===== src/rtl/calculator_output.sv =====
// Display back end for the calculator: converts a 16-bit result to BCD by
// double-dabble and scans it onto an active-low 4-digit 7-segment display.
module calculator_output #(
  parameter int SCAN_OVERFLOW = 100000
) (
  input  logic        clk,
  input  logic        reset,
  input  logic [15:0] value_in,
  input  logic        neg_in,
  input  logic        load,
  output logic        busy,
  output logic [6:0]  seg,
  output logic        dp,
  output logic [3:0]  an,
  output logic        led_neg
);
  localparam int SW = (SCAN_OVERFLOW > 2) ? $clog2(SCAN_OVERFLOW) : 1;

  typedef enum logic {IDLE, CONVERT} state_e;

  state_e           state_q, state_d;
  logic [15:0]      bin_q, bin_d;
  logic [15:0]      bcd_q, bcd_d;
  logic [4:0]       cnt_q, cnt_d;
  logic             negp_q, negp_d;
  logic [3:0][3:0]  dig_q, dig_d;
  logic [3:0]       mask_q, mask_d;
  logic             neg_q, neg_d;
  logic [SW-1:0]    scan_q, scan_d;
  logic [1:0]       idx_q, idx_d;
  logic [6:0]       seg_q, seg_d;
  logic [3:0]       an_q, an_d;
  logic [15:0]      bcd_adj;
  logic [31:0]      shifted;

  function automatic logic [6:0] seg_dec(input logic [3:0] d);
    case (d)
      4'd0:    seg_dec = 7'b1000000;
      4'd1:    seg_dec = 7'b1111001;
      4'd2:    seg_dec = 7'b0100100;
      4'd3:    seg_dec = 7'b0110000;
      4'd4:    seg_dec = 7'b0011001;
      4'd5:    seg_dec = 7'b0010010;
      4'd6:    seg_dec = 7'b0000010;
      4'd7:    seg_dec = 7'b1111000;
      4'd8:    seg_dec = 7'b0000000;
      4'd9:    seg_dec = 7'b0010000;
      4'hE:    seg_dec = 7'b0000110;
      default: seg_dec = 7'b1111111;
    endcase
  endfunction

  // Bit k set means digit k is a leading zero; digit 0 is never blanked.
  function automatic logic [3:0] blank_mask(input logic [15:0] d);
    logic [3:0] m;
    m[3] = (d[15:12] == 4'd0);
    m[2] = m[3] && (d[11:8] == 4'd0);
    m[1] = m[2] && (d[7:4] == 4'd0);
    m[0] = 1'b0;
    return m;
  endfunction

  always_comb begin
    bcd_adj = bcd_q;
    for (int i = 0; i < 4; i++)
      if (bcd_q[4*i +: 4] >= 4'd5) bcd_adj[4*i +: 4] = bcd_q[4*i +: 4] + 4'd3;
    shifted = {bcd_adj, bin_q} << 1;
  end

  always_comb begin
    state_d = state_q;
    bin_d   = bin_q;
    bcd_d   = bcd_q;
    cnt_d   = cnt_q;
    negp_d  = negp_q;
    dig_d   = dig_q;
    mask_d  = mask_q;
    neg_d   = neg_q;
    case (state_q)
      IDLE: if (load) begin
        if (value_in > 16'd9999) begin
          dig_d  = {4{4'hE}};
          mask_d = 4'b0000;
          neg_d  = neg_in;
        end else begin
          bin_d   = value_in;
          bcd_d   = 16'd0;
          cnt_d   = 5'd16;
          negp_d  = neg_in;
          state_d = CONVERT;
        end
      end
      CONVERT: begin
        bcd_d = shifted[31:16];
        bin_d = shifted[15:0];
        cnt_d = cnt_q - 5'd1;
        // Last shift: publish digits, mask and sign together.
        if (cnt_q == 5'd1) begin
          dig_d   = shifted[31:16];
          mask_d  = blank_mask(shifted[31:16]);
          neg_d   = negp_q;
          state_d = IDLE;
        end
      end
      default: state_d = IDLE;
    endcase
  end

  // Segment/anode registers are fed from next-state values so a new digit
  // appears on the same edge it is written.
  always_comb begin
    scan_d = scan_q + SW'(1);
    idx_d  = idx_q;
    if (scan_q == SW'(SCAN_OVERFLOW - 1)) begin
      scan_d = '0;
      idx_d  = idx_q + 2'd1;
    end
    seg_d = mask_d[idx_d] ? 7'b1111111 : seg_dec(dig_d[idx_d]);
    an_d  = ~(4'b0001 << idx_d);
  end

  always_ff @(posedge clk or negedge reset) begin
    if (!reset) begin
      state_q <= IDLE;
      bin_q   <= '0;
      bcd_q   <= '0;
      cnt_q   <= '0;
      negp_q  <= 1'b0;
      dig_q   <= '0;
      mask_q  <= 4'b1110;
      neg_q   <= 1'b0;
      scan_q  <= '0;
      idx_q   <= 2'd0;
      seg_q   <= 7'b1000000;
      an_q    <= 4'b1110;
    end else begin
      state_q <= state_d;
      bin_q   <= bin_d;
      bcd_q   <= bcd_d;
      cnt_q   <= cnt_d;
      negp_q  <= negp_d;
      dig_q   <= dig_d;
      mask_q  <= mask_d;
      neg_q   <= neg_d;
      scan_q  <= scan_d;
      idx_q   <= idx_d;
      seg_q   <= seg_d;
      an_q    <= an_d;
    end
  end

  assign busy    = (state_q == CONVERT);
  assign seg     = seg_q;
  assign an      = an_q;
  assign dp      = 1'b1;
  assign led_neg = neg_q;
endmodule


===== config.mk =====
export PLATFORM = ihp-sg13g2
export DESIGN_NAME = calculator_output
export DESIGN_NICKNAME = d
export VERILOG_FILES = /design/src/rtl/calculator_output.sv
export SDC_FILE = /design/constraint.sdc
export NUM_CORES = 1
export LEC_CHECK = 0
export BUFFER_PORTS_ARGS = -buffer_cell sg13g2_buf_4
export CAP_MARGIN = 10
export CORE_ASPECT_RATIO = 0.5
export CORE_MARGIN = 24
export CORE_UTILIZATION = 45
export DETAILED_ROUTE_END_ITERATION = 12
export PLACE_DENSITY = 0.72
export SYNTH_ARGS = -nofsm -noshare
export SYNTH_HDL_FRONTEND = slang
export SYNTH_SLANG_ARGS = --single-unit

===== constraint.sdc =====
create_clock -name clk -period 1.6 [get_ports clk]
set_input_delay 0.16 -clock clk [delete_from_list [all_inputs] [get_ports clk]]
set_output_delay 0.16 -clock clk [all_outputs]
set_load 0.01 [all_outputs]

==> implementation parameters, run 1 <==
Parameter                              Value

Floorplan
  Placeable core area    0.01887 mm2
  IO Count    34
  Total Die Area    0.03673 mm2
  Initial cell density of the core    0.4775
  Width of the die    248.1 um
  Std cell rows    25
  Die Y    148.1 um
  Number of well taps    0

Synth
  Flip-flop and latch count after synthesis    90
  Synth warnings    1
  Distinct cell type count of the synthesized netlist    39
  Syn nets    565
  Most used standard cell by instance count after synthesis    sg13g2_dfrbpq_1
  Top_reg_cell synth    sg13g2_dfrbpq_1
  Average cell area after synthesis    16.53 um2
  Post-synth top cells    90 x sg13g2_dfrbpq_1, 68 x sg13g2_nand2_1, 52 x sg13g2_o21ai_1, 37 x sg13g2_mux2_1, 36 x sg13g2_nor2_1
  Largest area contributor in the synthesized netlist    sg13g2_dfrbpq_1
  Fraction of post-synthesis cell area in the top cell type by area    0.4894
  Post-synthesis cell area    0.009010 mm2
  Share of the yosys chip area belonging to registers    0.4894
  Number of instances in the synthesized netlist    545
  Dominant cells by area after synthesis    sg13g2_dfrbpq_1 49%, sg13g2_mux2_1 7.5%, sg13g2_nand2_1 5.5%

Layout
  Area Growth Syn to Fin    25.39%
  Antenna fix cells    0
  Layout Nets    742
  Layout cell share with drive strength beyond 1    0.1580

Run status
  Status    complete, but fails checks
  Violated checks    fanout limit, setup timing

Global routing
  First-pass GRT wire length    26,530 um
  Vias in the first global route    4,331
  GR Layer Usage Metal3    0.09661
  Global routing usage summed across all routing layers    0.06088
  Metal4 capacity usage during global routing    0
  Gr busiest metal    Metal2
  Total global routing overflow    0
  Maximum number of pins on one net before global-route repair    17
  Metal2 capacity usage during global routing    0.1535
  Antenna violations before repair    0

Power
  Worst IR drop on VDD    8.927 mV
  P per Cell Area    758.0 mW/mm2
  P_leak    547.2 nW

Worst setup path
  Origin of the critical flop-to-flop path    scan_q[3]$_DFF_PN0_
  Setup slack of the most critical reg-to-reg path    -0.13 ns
  Critical Path Source Type    flop
  Critical path start-end classification    flop to flop
  Highest net fanout along the worst path    3
  Required time at the worst-slack endpoint    1.75 ns
  Signal arrival time at the worst endpoint    1.88 ns
  Worst flop-to-flop path endpoint    scan_q[16]$_DFF_PN0_
  Critical path capture point type    flop
  Logic depth of the worst register-to-register path    10

Timing
  Worst slew margin    0.8873
  Final worst path period share    1.081
  Max-fanout violation count    1
  Min Clock Period, post-route    1.729 ns
  Smallest hold slack    0.03637 ns
  Worst-margin pin slew    0.2827 ns
  Endpoints failing hold    0
  RSZ-0062 raised after global routing    yes
  Setup ws final    -0.1289 ns
  Setup violation total in the final timing report    10
  Final-report max-slew violation count    0
  Final setup skew    0.006319 ns
  Final TNS setup    -0.8681 ns
  Maximum clock frequency    0.5784 GHz

Hold path
  Hold path depth    3
  Startpoint of the tightest hold check path    value_in[0]
  Hold Crit Class    primary input to flop
  Hold EP    bin_q[0]$_DFFE_PN0P_

CTS
  CTS tree    built
  Total clock buffers created by CTS    17
  CTS H-tree lvls    4
  CTS root buf    sg13g2_buf_8
  Maximum clock path buffer count    2
  Worst-skew pair later-pin latency    0.30 ns
  Sink Count    90
  Clock transition at the registers of the reported paths    0.03 ns

Route
  Mean routed wirelength per cell    22.63 um
  Violation count after the first detailed-route iteration    256
  DRC errors left    0
  Router iterations before antenna repair    4
  DR vias    4,200
  ANT nets after route    0
  Ratio of routed vias to standard cells    5.722
  Total wirelength of the detailed-routed design    16,610 um

Placed design
  Number of I/O port buffers    32
  Global placer's final weighted congestion    0.4671
  Placed wire-length estimate after detailed placement    12,430 um
  Setup WS pre-CTS    -0.3402 ns

Job
  Reported max-cap violation count    0
==> worst max-delay path by stage <==
stage	cells after the start	slack [ns]	startpoint	to
final	10	-0.13	scan_q[3]$_DFF_PN0_	scan_q[16]$_DFF_PN0_
after detailed placement	12	-0.34	value_in[8]	seg[0]$_DFF_PN0_
after global placement	12	-0.29	value_in[7]	seg[3]$_DFF_PN0_
after floorplan	12	-0.09	scan_q[2]$_DFF_PN0_	seg[0]$_DFF_PN0_
after global routing	10	-0.24	scan_q[3]$_DFF_PN0_	scan_q[16]$_DFF_PN0_
after CTS	11	-0.09	scan_q[1]$_DFF_PN0_	seg[1]$_DFF_PN0_
==> layer usage <==
| metal | vias up | routed length, um |
|---|---|---|
| Metal5 | - | 0 |
| Metal4 | 0 | 334 |
| Metal3 | 67 | 7033 |
| Metal2 | 1850 | 9241 |
| Metal1 | 2283 | - |
==> sequential cells by signal (all words and copies together), names as in the netlist <==
name     flops
seg          7
dig_q       16
an           4
cnt_q        5
idx_q        2
busy         1
led_neg      1
mask_q       4
bcd_q       16
negp_q       1
bin_q       16
scan_q      17
==> kinds of logic after synthesis <==
logic type	count (synthesis)	share of synthesized area
other	1	0.0008055
buffers and inverters	73	0.07451
XOR/XNOR	19	0.03061
AND/OR/NAND/NOR	222	0.2167
multiplexers	39	0.07894
flip-flops	90	0.4894
AO/OA/AOI/OAI	101	0.1091
==> layout make-up <==
type | count | area [um2]
Inverter | 32 | 185.1
Timing Repair Buffer | 199 | 1833
Fill cell | 996 | 7571
Multi-Input combinational cell | 381 | 4017
Clock inverter | 6 | 32.66
Tie cell | 1 | 7.258
Sequential cell | 90 | 4416
Clock buffer | 25 | 807.4
==> stage by stage <==
step	util	area (um2)	std cells	power (mW)
floorplan	-	9079	545	5.583
global placement	0.5412	10210	688	6.133
detailed placement	0.5412	10210	688	6.203
CTS	0.5903	11140	725	8.536
global route	0.5988	11300	734	8.983
finish	0.5988	11300	734	8.564
==> what timing repair did <==
item,4_1_cts,5_1_grt
gates resized for setup,13,15
hold buffers,0,0
setup buffers,6,9
pin swaps,10,22
endpoints found under the hold margin,0,0
setup endpoints to repair,8,10
==> critical path, stage by stage, from the launching register on <==
cell	delay (ns)
sg13g2_dfrbpq_1	0.18
sg13g2_and4_1	0.17
sg13g2_buf_1	0.07
sg13g2_buf_1	0.08
sg13g2_and4_1	0.21
sg13g2_and3_1	0.15
sg13g2_nor2b_1	0.14
sg13g2_and2_1	0.13
sg13g2_and3_1	0.16
sg13g2_nand3_1	0.14
sg13g2_o21ai_1	0.15
==> cell usage in the layout (no fill, tap or decap), types with 7 or more instances in the layout <==
| cell type | instances |
|---|---|
| sg13g2_nor2_1 | 34 |
| sg13g2_nand2b_1 | 13 |
| sg13g2_nand3_1 | 14 |
| sg13g2_xnor2_1 | 13 |
| sg13g2_and2_1 | 15 |
| sg13g2_mux2_1 | 36 |
| sg13g2_buf_4 | 38 |
| sg13g2_nand2_1 | 66 |
| sg13g2_o21ai_1 | 52 |
| sg13g2_buf_1 | 147 |
| sg13g2_nor3_1 | 7 |
| sg13g2_or2_1 | 14 |
| sg13g2_a22oi_1 | 15 |
| sg13g2_buf_2 | 17 |
| sg13g2_nor2b_1 | 9 |
| sg13g2_dfrbpq_1 | 86 |
| sg13g2_a21oi_1 | 24 |
| sg13g2_inv_1 | 34 |
| sg13g2_buf_16 | 16 |
==> power by group <==
part	total, mW	switching (mW)	internal, mW
clock network	2.28	0.718	1.56
logic	2.24	1.14	1.10
registers	4.05	0.241	3.81
(Power assumes the default switching activity.)
==> run 2: changes to the inputs <==
ABC_AREA = 1   (was default)
CAP_MARGIN = 20   (was 10)
PLACE_DENSITY = 0.73   (was 0.72)
==> implementation parameters, run 2 <==
Parameter                              Value

Layout
  Area Growth Syn to Fin    30.11%
  Max reg flops    17 (unchanged)
  Antenna fix cells    0 (unchanged)
  Final design area excluding fillers    0.01029 mm2 (-8.9%)
  Register with the most flip-flops    scan_q
  Post-route insts no fill    705 (-4.0%)
  Post-route core utilization    0.6061 (+0.007340)
  Layout Nets    721 (-2.8%)
  Most frequent cells in the layout    135 x sg13g2_buf_1, 114 x sg13g2_nand2_1, 90 x sg13g2_dfrbpq_1
  Layout cell share with drive strength beyond 1    0.1688 (+0.01076)
  Leading cell type in the layout, fill and taps excluded    sg13g2_buf_1

CTS
  CTS root buf    sg13g2_buf_8
  Total clock buffers created by CTS    17 (unchanged)
  CTS H-tree lvls    4 (unchanged)
  Maximum clock path buffer count    2 (unchanged)
  Sink Count    90 (unchanged)
  Worst-skew pair later-pin latency    0.31 ns (about the same)
  CTS tree    built
  Clock transition at the registers of the reported paths    0.03 ns (about the same)

Power
  Net switching fraction of the power    0.2451 (about the same)
  Power share of the combinational group    0.230 (-0.031)
  Power Total    8.064 mW (-5.8%)
  Cell internal power dissipation    6.087 mW (-5.9%)
  P per Cell Area    783.4 mW/mm2 (+3.4%)
  Worst IR drop on VDD    16.30 mV (+83%)
  Sequential share of power    0.498 (+0.026)
  P_leak    489.5 nW (-11%)
  Clock group share of total power    0.272 (+0.006)
  Switching power total    1.976 mW (-5.7%)

Floorplan
  Std cell rows    24 (-4.0%)
  IO Count    34 (unchanged)
  Number of well taps    0 (unchanged)
  Die Y    141.8 um (-4.3%)
  Initial cell density of the core    0.4658 (-0.01169)
  Placeable core area    0.01698 mm2 (-10%)
  Width of the die    235.5 um (-5.1%)
  Total Die Area    0.03338 mm2 (-9.1%)

Timing
  Setup violation total in the final timing report    9 (-1)
  Worst slew margin    0.8317 (-0.05553)
  Setup ws final    -0.1425 ns (-0.01358 ns)
  Smallest hold slack    0.03233 ns (-0.004035 ns)
  Final-report max-slew violation count    0 (unchanged)
  Endpoints failing hold    0 (unchanged)
  Maximum clock frequency    0.5739 GHz (-0.78%)
  Min Clock Period, post-route    1.743 ns (+0.01358 ns)
  Final TNS setup    -0.7711 ns (+0.09703 ns)
  Final worst path period share    1.089 (+0.008486)
  Worst-margin pin slew    0.4219 ns (+0.1392 ns)
  Final setup skew    0.01664 ns (+0.01032 ns)
  RSZ-0062 raised after global routing    yes
  Max-fanout violation count    1 (unchanged)

Route
  Ratio of routed vias to standard cells    5.410 (-5.5%)
  Metal3 Wirelength    6183 um (-12%)
  Mean routed wirelength per cell    20.09 um (-11%)
  Total Metal4 wirelength after detailed routing    160 um (-52%)
  DRC errors left    0 (unchanged)
  DR vias    3,814 (-9.2%)
  Router iterations before antenna repair    4 (unchanged)
  Violation count after the first detailed-route iteration    149 (-42%)
  Wl on Metal2    7815 um (-15%)
  Total wirelength of the detailed-routed design    14,160 um (-15%)
  ANT nets after route    0 (unchanged)

Job
  Reported max-cap violation count    0 (unchanged)

Synth
  Most used standard cell by instance count after synthesis    sg13g2_nand2_1
  Largest area contributor in the synthesized netlist    sg13g2_dfrbpq_1
  Post-synthesis cell area    0.007911 mm2 (-12%)
  Share of the yosys chip area belonging to registers    0.5574 (+0.06802)
  Number of instances in the synthesized netlist    517 (-5.1%)
  Syn nets    537 (-5.0%)
  Flip-flop and latch count after synthesis    90 (unchanged)
  Synth warnings    1 (unchanged)
  Dominant cells by area after synthesis    sg13g2_dfrbpq_1 56%, sg13g2_nand2_1 12%, sg13g2_o21ai_1 5.8%
  Average cell area after synthesis    15.30 um2 (-7.4%)
  Post-synth top cells    131 x sg13g2_nand2_1, 90 x sg13g2_dfrbpq_1, 67 x sg13g2_inv_1, 51 x sg13g2_o21ai_1, 33 x sg13g2_nor2_1
  Top_reg_cell synth    sg13g2_dfrbpq_1
  Distinct cell type count of the synthesized netlist    29 (-26%)
  Fraction of post-synthesis cell area in the top cell type by area    0.5574 (+0.06802)

Hold path
  Hold path depth    3 (unchanged)
  Hold Crit Class    primary input to flop

Placed design
  Setup WS pre-CTS    -0.1287 ns (+0.2116 ns)
  Placed wire-length estimate after detailed placement    10,520 um (-15%)
  Total cell area at the placement stage    0.009054 mm2 (-11%)
  Number of I/O port buffers    32 (unchanged)
  Global placer's final weighted congestion    0.5037 (+7.8%)
  Placed Cells    638 (-7.3%)

Run status
  Violated checks    fanout limit, setup timing
  Status    complete, but fails checks

Global routing
  Total global routing overflow    0 (unchanged)
  Maximum number of pins on one net before global-route repair    17 (unchanged)
  First-pass GRT wire length    22,800 um (-14%)
  Antenna violations before repair    0 (unchanged)
  Global routing usage summed across all routing layers    0.05826 (-0.002622)
  Metal4 capacity usage during global routing    0 (unchanged)
  Metal2 capacity usage during global routing    0.1444 (-0.009037)
  GR Layer Usage Metal3    0.09430 (-0.002316)
  Vias in the first global route    3,901 (-9.9%)
  Gr busiest metal    Metal2

Worst setup path
  Required time at the worst-slack endpoint    1.77 ns (+0.02 ns)
  Logic depth of the worst register-to-register path    22 (+12)
  Critical path start-end classification    flop to flop
  Critical path capture point type    flop
  Signal arrival time at the worst endpoint    1.92 ns (+0.04 ns)
  Critical Path Source Type    flop
  Highest net fanout along the worst path    2 (-1)
-- run 2: timing repair --
item / CTS / global route
resized for setup: 12 / 25
endpoints found under the setup margin: 8 / 10
setup buffers: 10 / 35
hold buffers: 0 / 0
pin swaps: 11 / 23
-- run 2: metal layers --
layer / share of wire / vias up
Metal1: - / 2085
Metal2: 0.55 / 1685
Metal3: 0.44 / 44
Metal4: 0.011 / 0
Metal5: 0 / -
-- run 2: final cells by class --
cell class	instances	area, um2
fillers	880	6690
clock buffers	17	749.3
clock inverters	6	32.66
tie cells	1	7.258
repair buffers	179	1588
flip-flops and latches	90	4409
multi-input cells	341	3108
inverters	71	399.2
-- run 2: final timing paths --
kind | slack (ns) | start | endpoint
max in group asynchronous | 1.01 | reset | scan_q[11]$_DFF_PN0_
setup reg to reg | -0.14 | scan_q[1]$_DFF_PN0_ | scan_q[2]$_DFF_PN0_
setup / recovery | -0.14 | scan_q[1]$_DFF_PN0_ | scan_q[2]$_DFF_PN0_
min in group asynchronous | 0.07 | reset | negp_q$_DFFE_PN0P_
hold / removal | 0.03 | neg_in | negp_q$_DFFE_PN0P_
hold reg to reg | 0.28 | mask_q[0]$_DFF_PN0_ | mask_q[0]$_DFF_PN0_
-- run 2: cell families after synthesis --
| family | Yosys count | share of synthesized area |
|---|---|---|
| AOI/OAI and AO/OA | 81 | 0.09650 |
| xor gates and xnor gates | 15 | 0.02752 |
| buffers and inverters | 85 | 0.06331 |
| DFF | 90 | 0.5574 |
| muxes | 1 | 0.002294 |
| other | 1 | 0.0009175 |
| and+or+nand+nor | 244 | 0.2521 |
-- run 2: worst max-delay path, stage by stage, from the launching register on --
cell and delay (ns):
sg13g2_dfrbpq_1 0.18, sg13g2_buf_1 0.06, sg13g2_buf_1 0.07, sg13g2_buf_1 0.07
sg13g2_buf_1 0.06, sg13g2_buf_1 0.06, sg13g2_buf_1 0.06, sg13g2_buf_1 0.06
sg13g2_buf_1 0.06, sg13g2_buf_1 0.06, sg13g2_buf_1 0.07, sg13g2_buf_1 0.08
sg13g2_buf_1 0.07, sg13g2_buf_1 0.06, sg13g2_buf_1 0.07, sg13g2_buf_1 0.07
sg13g2_buf_1 0.06, sg13g2_buf_1 0.06, sg13g2_buf_1 0.07, sg13g2_buf_1 0.06
sg13g2_buf_2 0.08, sg13g2_a21oi_1 0.06, sg13g2_nor2b_1 0.06
-- run 2: power groups by stage --
stage	Clock, mW	Sequential, mW	Combinational, mW
4_1_cts	2.22	4.02	1.77
3_3_place_gp	0	4.04	1.68
2_1_floorplan	0	4.01	1.12
6_report	2.19	4.02	1.85
5_1_grt	2.32	4.07	2.10
3_5_place_dp	0	4.05	1.73
==> run 3: changes to the inputs <==
CORE_UTILIZATION = 53   (was 45)
PLACE_DENSITY = 0.83   (was 0.73)
==> implementation parameters, run 3 (synthesized netlist as in run 2, its figures left out) <==
Parameter                              Value

Run status
  Status    complete, but fails checks
  Violated checks    fanout limit, setup timing

Layout
  Post-route core utilization    0.7118 (+0.1057)
  Layout cell share with drive strength beyond 1    0.1664 (-0.002367)
  Layout Nets    713 (-1.1%)
  Antenna fix cells    0 (unchanged)
  Most frequent cells in the layout    127 x sg13g2_buf_1, 111 x sg13g2_nand2_1, 90 x sg13g2_dfrbpq_1
  Register with the most flip-flops    scan_q
  Area Growth Syn to Fin    28.95%
  Count of filler cells inserted in the layout    600 (-32%)
  Max reg flops    17 (unchanged)
  Final design area excluding fillers    0.01020 mm2 (-0.90%)
  Leading cell type in the layout, fill and taps excluded    sg13g2_buf_1
  Post-route insts no fill    697 (-1.1%)

Timing
  Maximum clock frequency    0.5441 GHz (-5.2%)
  Worst slew margin    0.8967 (+0.06491)
  Worst-margin pin slew    0.2591 ns (-0.1628 ns)
  Final worst path period share    1.149 (+0.05966)
  Max-fanout violation count    1 (unchanged)
  Final setup skew    0.008897 ns (-0.007739 ns)
  Smallest hold slack    0.03893 ns (+0.006599 ns)
  RSZ-0062 raised after global routing    yes
  Setup violation total in the final timing report    7 (-2)
  Setup ws final    -0.2380 ns (-0.09545 ns)
  Endpoints failing hold    0 (unchanged)
  Min Clock Period, post-route    1.838 ns (+0.09545 ns)
  Final-report max-slew violation count    0 (unchanged)
  Final TNS setup    -1.517 ns (-0.7460 ns)

Route
  DR vias    4,051 (+6.2%)
  Ratio of routed vias to standard cells    5.812 (+7.4%)
  Router iterations before antenna repair    5 (+1)
  Total Metal4 wirelength after detailed routing    674 um (+320%)
  DRC errors left    0 (unchanged)
  Mean routed wirelength per cell    21.78 um (+8.5%)
  Metal3 Wirelength    6236 um (+0.86%)
  ANT nets after route    0 (unchanged)
  Violation count after the first detailed-route iteration    274 (+84%)
  Wl on Metal2    8272 um (+5.8%)
  Total wirelength of the detailed-routed design    15,180 um (+7.2%)

Floorplan
  Initial cell density of the core    0.5520 (+0.08623)
  Number of well taps    0 (unchanged)
  Width of the die    220.8 um (-6.3%)
  IO Count    34 (unchanged)
  Std cell rows    22 (-8.3%)
  Placeable core area    0.01433 mm2 (-16%)
  Die Y    134.4 um (-5.2%)
  Total Die Area    0.02967 mm2 (-11%)

Power
  Power Total    8.091 mW (+0.33%)
  P per Cell Area    793.1 mW/mm2 (+1.2%)
  Clock group share of total power    0.271 (about the same)
  Switching power total    2.013 mW (+1.9%)
  Cell internal power dissipation    6.077 mW (-0.16%)
  Worst IR drop on VDD    15.64 mV (-4.0%)
  Sequential share of power    0.496 (-0.002)
  P_leak    342.5 nW (-30%)
  Power share of the combinational group    0.233 (+0.003)
  Net switching fraction of the power    0.2488 (+0.003754)

CTS
  Hold bufs inserted after CTS    0 (unchanged)
  CTS tree    built
  Sink Count    90 (unchanged)
  Clock transition at the registers of the reported paths    0.03 ns (about the same)
  CTS root buf    sg13g2_buf_8
  CTS H-tree lvls    4 (unchanged)
  Maximum clock path buffer count    2 (unchanged)
  Worst-skew pair later-pin latency    0.30 ns (about the same)
  Total clock buffers created by CTS    17 (unchanged)

Job
  Reported max-cap violation count    0 (unchanged)

Worst setup path
  Slowest cell delay on critical path    0.19 ns (about the same)
  Critical-path top delay cell    sg13g2_dfrbpq_1
  Logic depth of the worst register-to-register path    14 (-36%)
  Origin of the critical flop-to-flop path    scan_q[16]$_DFF_PN0_
  Critical path start-end classification    flop to flop
  Family of cells with the greatest summed delay on the critical path    simple AND/OR/NAND/NOR gates
  Required time at the worst-slack endpoint    1.76 ns (about the same)
  Setup slack of the most critical reg-to-reg path    -0.24 ns (-0.10 ns)
  Critical path capture point type    flop
  Worst flop-to-flop path endpoint    seg[4]$_DFF_PN0_
  Critical Path Source Type    flop
  Highest net fanout along the worst path    4 (+2)
  Signal arrival time at the worst endpoint    2.00 ns (+0.08 ns)
  Number of buffer and inverter instances along the worst setup path    3 (-85%)
  Ordered list of cells on the worst path    nand2_1 > nor3_1 > nor2b_2 > nand3_1 > nand2_2 > buf_1 > nand3_1 > nor2b_2 > nor3_2 > buf_2 > buf_1 > nor2_2 > a21oi_2 > o21ai_1

Placed design
  Placed wire-length estimate after detailed placement    10,410 um (-1.0%)
  Total cell area at the placement stage    0.008978 mm2 (-0.84%)
  Placed Cells    631 (-1.1%)
  Global placer's final weighted congestion    0.5004 (-0.66%)
  Setup WS pre-CTS    -0.09040 ns (+0.03826 ns)
  Number of I/O port buffers    32 (unchanged)

Global routing
  First-pass GRT wire length    23,020 um (+0.98%)
  Antenna violations before repair    0 (unchanged)
  Total global routing overflow    0 (unchanged)
  Vias in the first global route    3,889 (-0.31%)
  Maximum number of pins on one net before global-route repair    17 (unchanged)
  Global routing usage summed across all routing layers    0.06631 (+0.008054)

Hold path
  Hold Crit Class    primary input to flop
  Hold EP    bin_q[0]$_DFFE_PN0P_
  Startpoint of the tightest hold check path    value_in[0]
  Hold path depth    3 (unchanged)
## run 3: worst max-delay path by stage
| stage | cells after the start | end | slack (ns) | start |
|---|---|---|---|---|
| global placement | 16 | seg[5]$_DFF_PN0_ | -0.05 | scan_q[12]$_DFF_PN0_ |
| detailed placement | 17 | seg[3]$_DFF_PN0_ | -0.09 | value_in[9] |
| floorplan | 13 | scan_q[16]$_DFF_PN0_ | 0.02 | scan_q[0]$_DFF_PN0_ |
| global route | 12 | seg[5]$_DFF_PN0_ | -0.37 | scan_q[16]$_DFF_PN0_ |
| finish | 14 | seg[4]$_DFF_PN0_ | -0.24 | scan_q[16]$_DFF_PN0_ |
| CTS | 13 | seg[3]$_DFF_PN0_ | -0.04 | scan_q[0]$_DFF_PN0_ |
## run 3: routing by layer
layer	global-route usage	part of all wire	vias up
Metal1	-	-	2073
Metal2	0.1734	0.54	1845
Metal3	0.1006	0.41	133
Metal4	0	0.044	0
Metal5	0	0	-
## run 3: area by class of cell
class,count,area (um2),share of cell area
Clock buffer,17,749.3,0.07346
Clock inverter,6,32.66,0.003202
Timing Repair Buffer,171,1501,0.1471
Inverter,71,393.7,0.03860
Tie cell,1,7.258,0.0007115
Multi-Input combinational cell,341,3108,0.3047
Sequential cell,90,4409,0.4322
## run 3: repair_timing
item	4_1_cts	5_1_grt
setup buffers	21	25
setup endpoints to repair	8	10
pin swaps	25	35
resized for setup	16	19
## run 3: worst reg2reg max path, stage delays in order, from the launching register on
cell	delay, ns
sg13g2_dfrbpq_1	0.19
sg13g2_nand2_1	0.06
sg13g2_nor3_1	0.14
sg13g2_nor2b_2	0.19
sg13g2_nand3_1	0.17
sg13g2_nand2_2	0.12
sg13g2_buf_1	0.09
sg13g2_nand3_1	0.14
sg13g2_nor2b_2	0.12
sg13g2_nor3_2	0.08
sg13g2_buf_2	0.09
sg13g2_buf_1	0.07
sg13g2_nor2_2	0.10
sg13g2_a21oi_2	0.08
sg13g2_o21ai_1	0.05
## run 3: power groups by stage
stage                     Clock [mW]  Combinational, mW  Sequential [mW]
after global routing            2.30               2.09             4.06
after detailed placement           0               1.73             4.04
after CTS                       2.22               1.80             4.02
after global placement             0               1.67             4.03
after floorplan                    0               1.12             4.01
final                           2.19               1.88             4.01
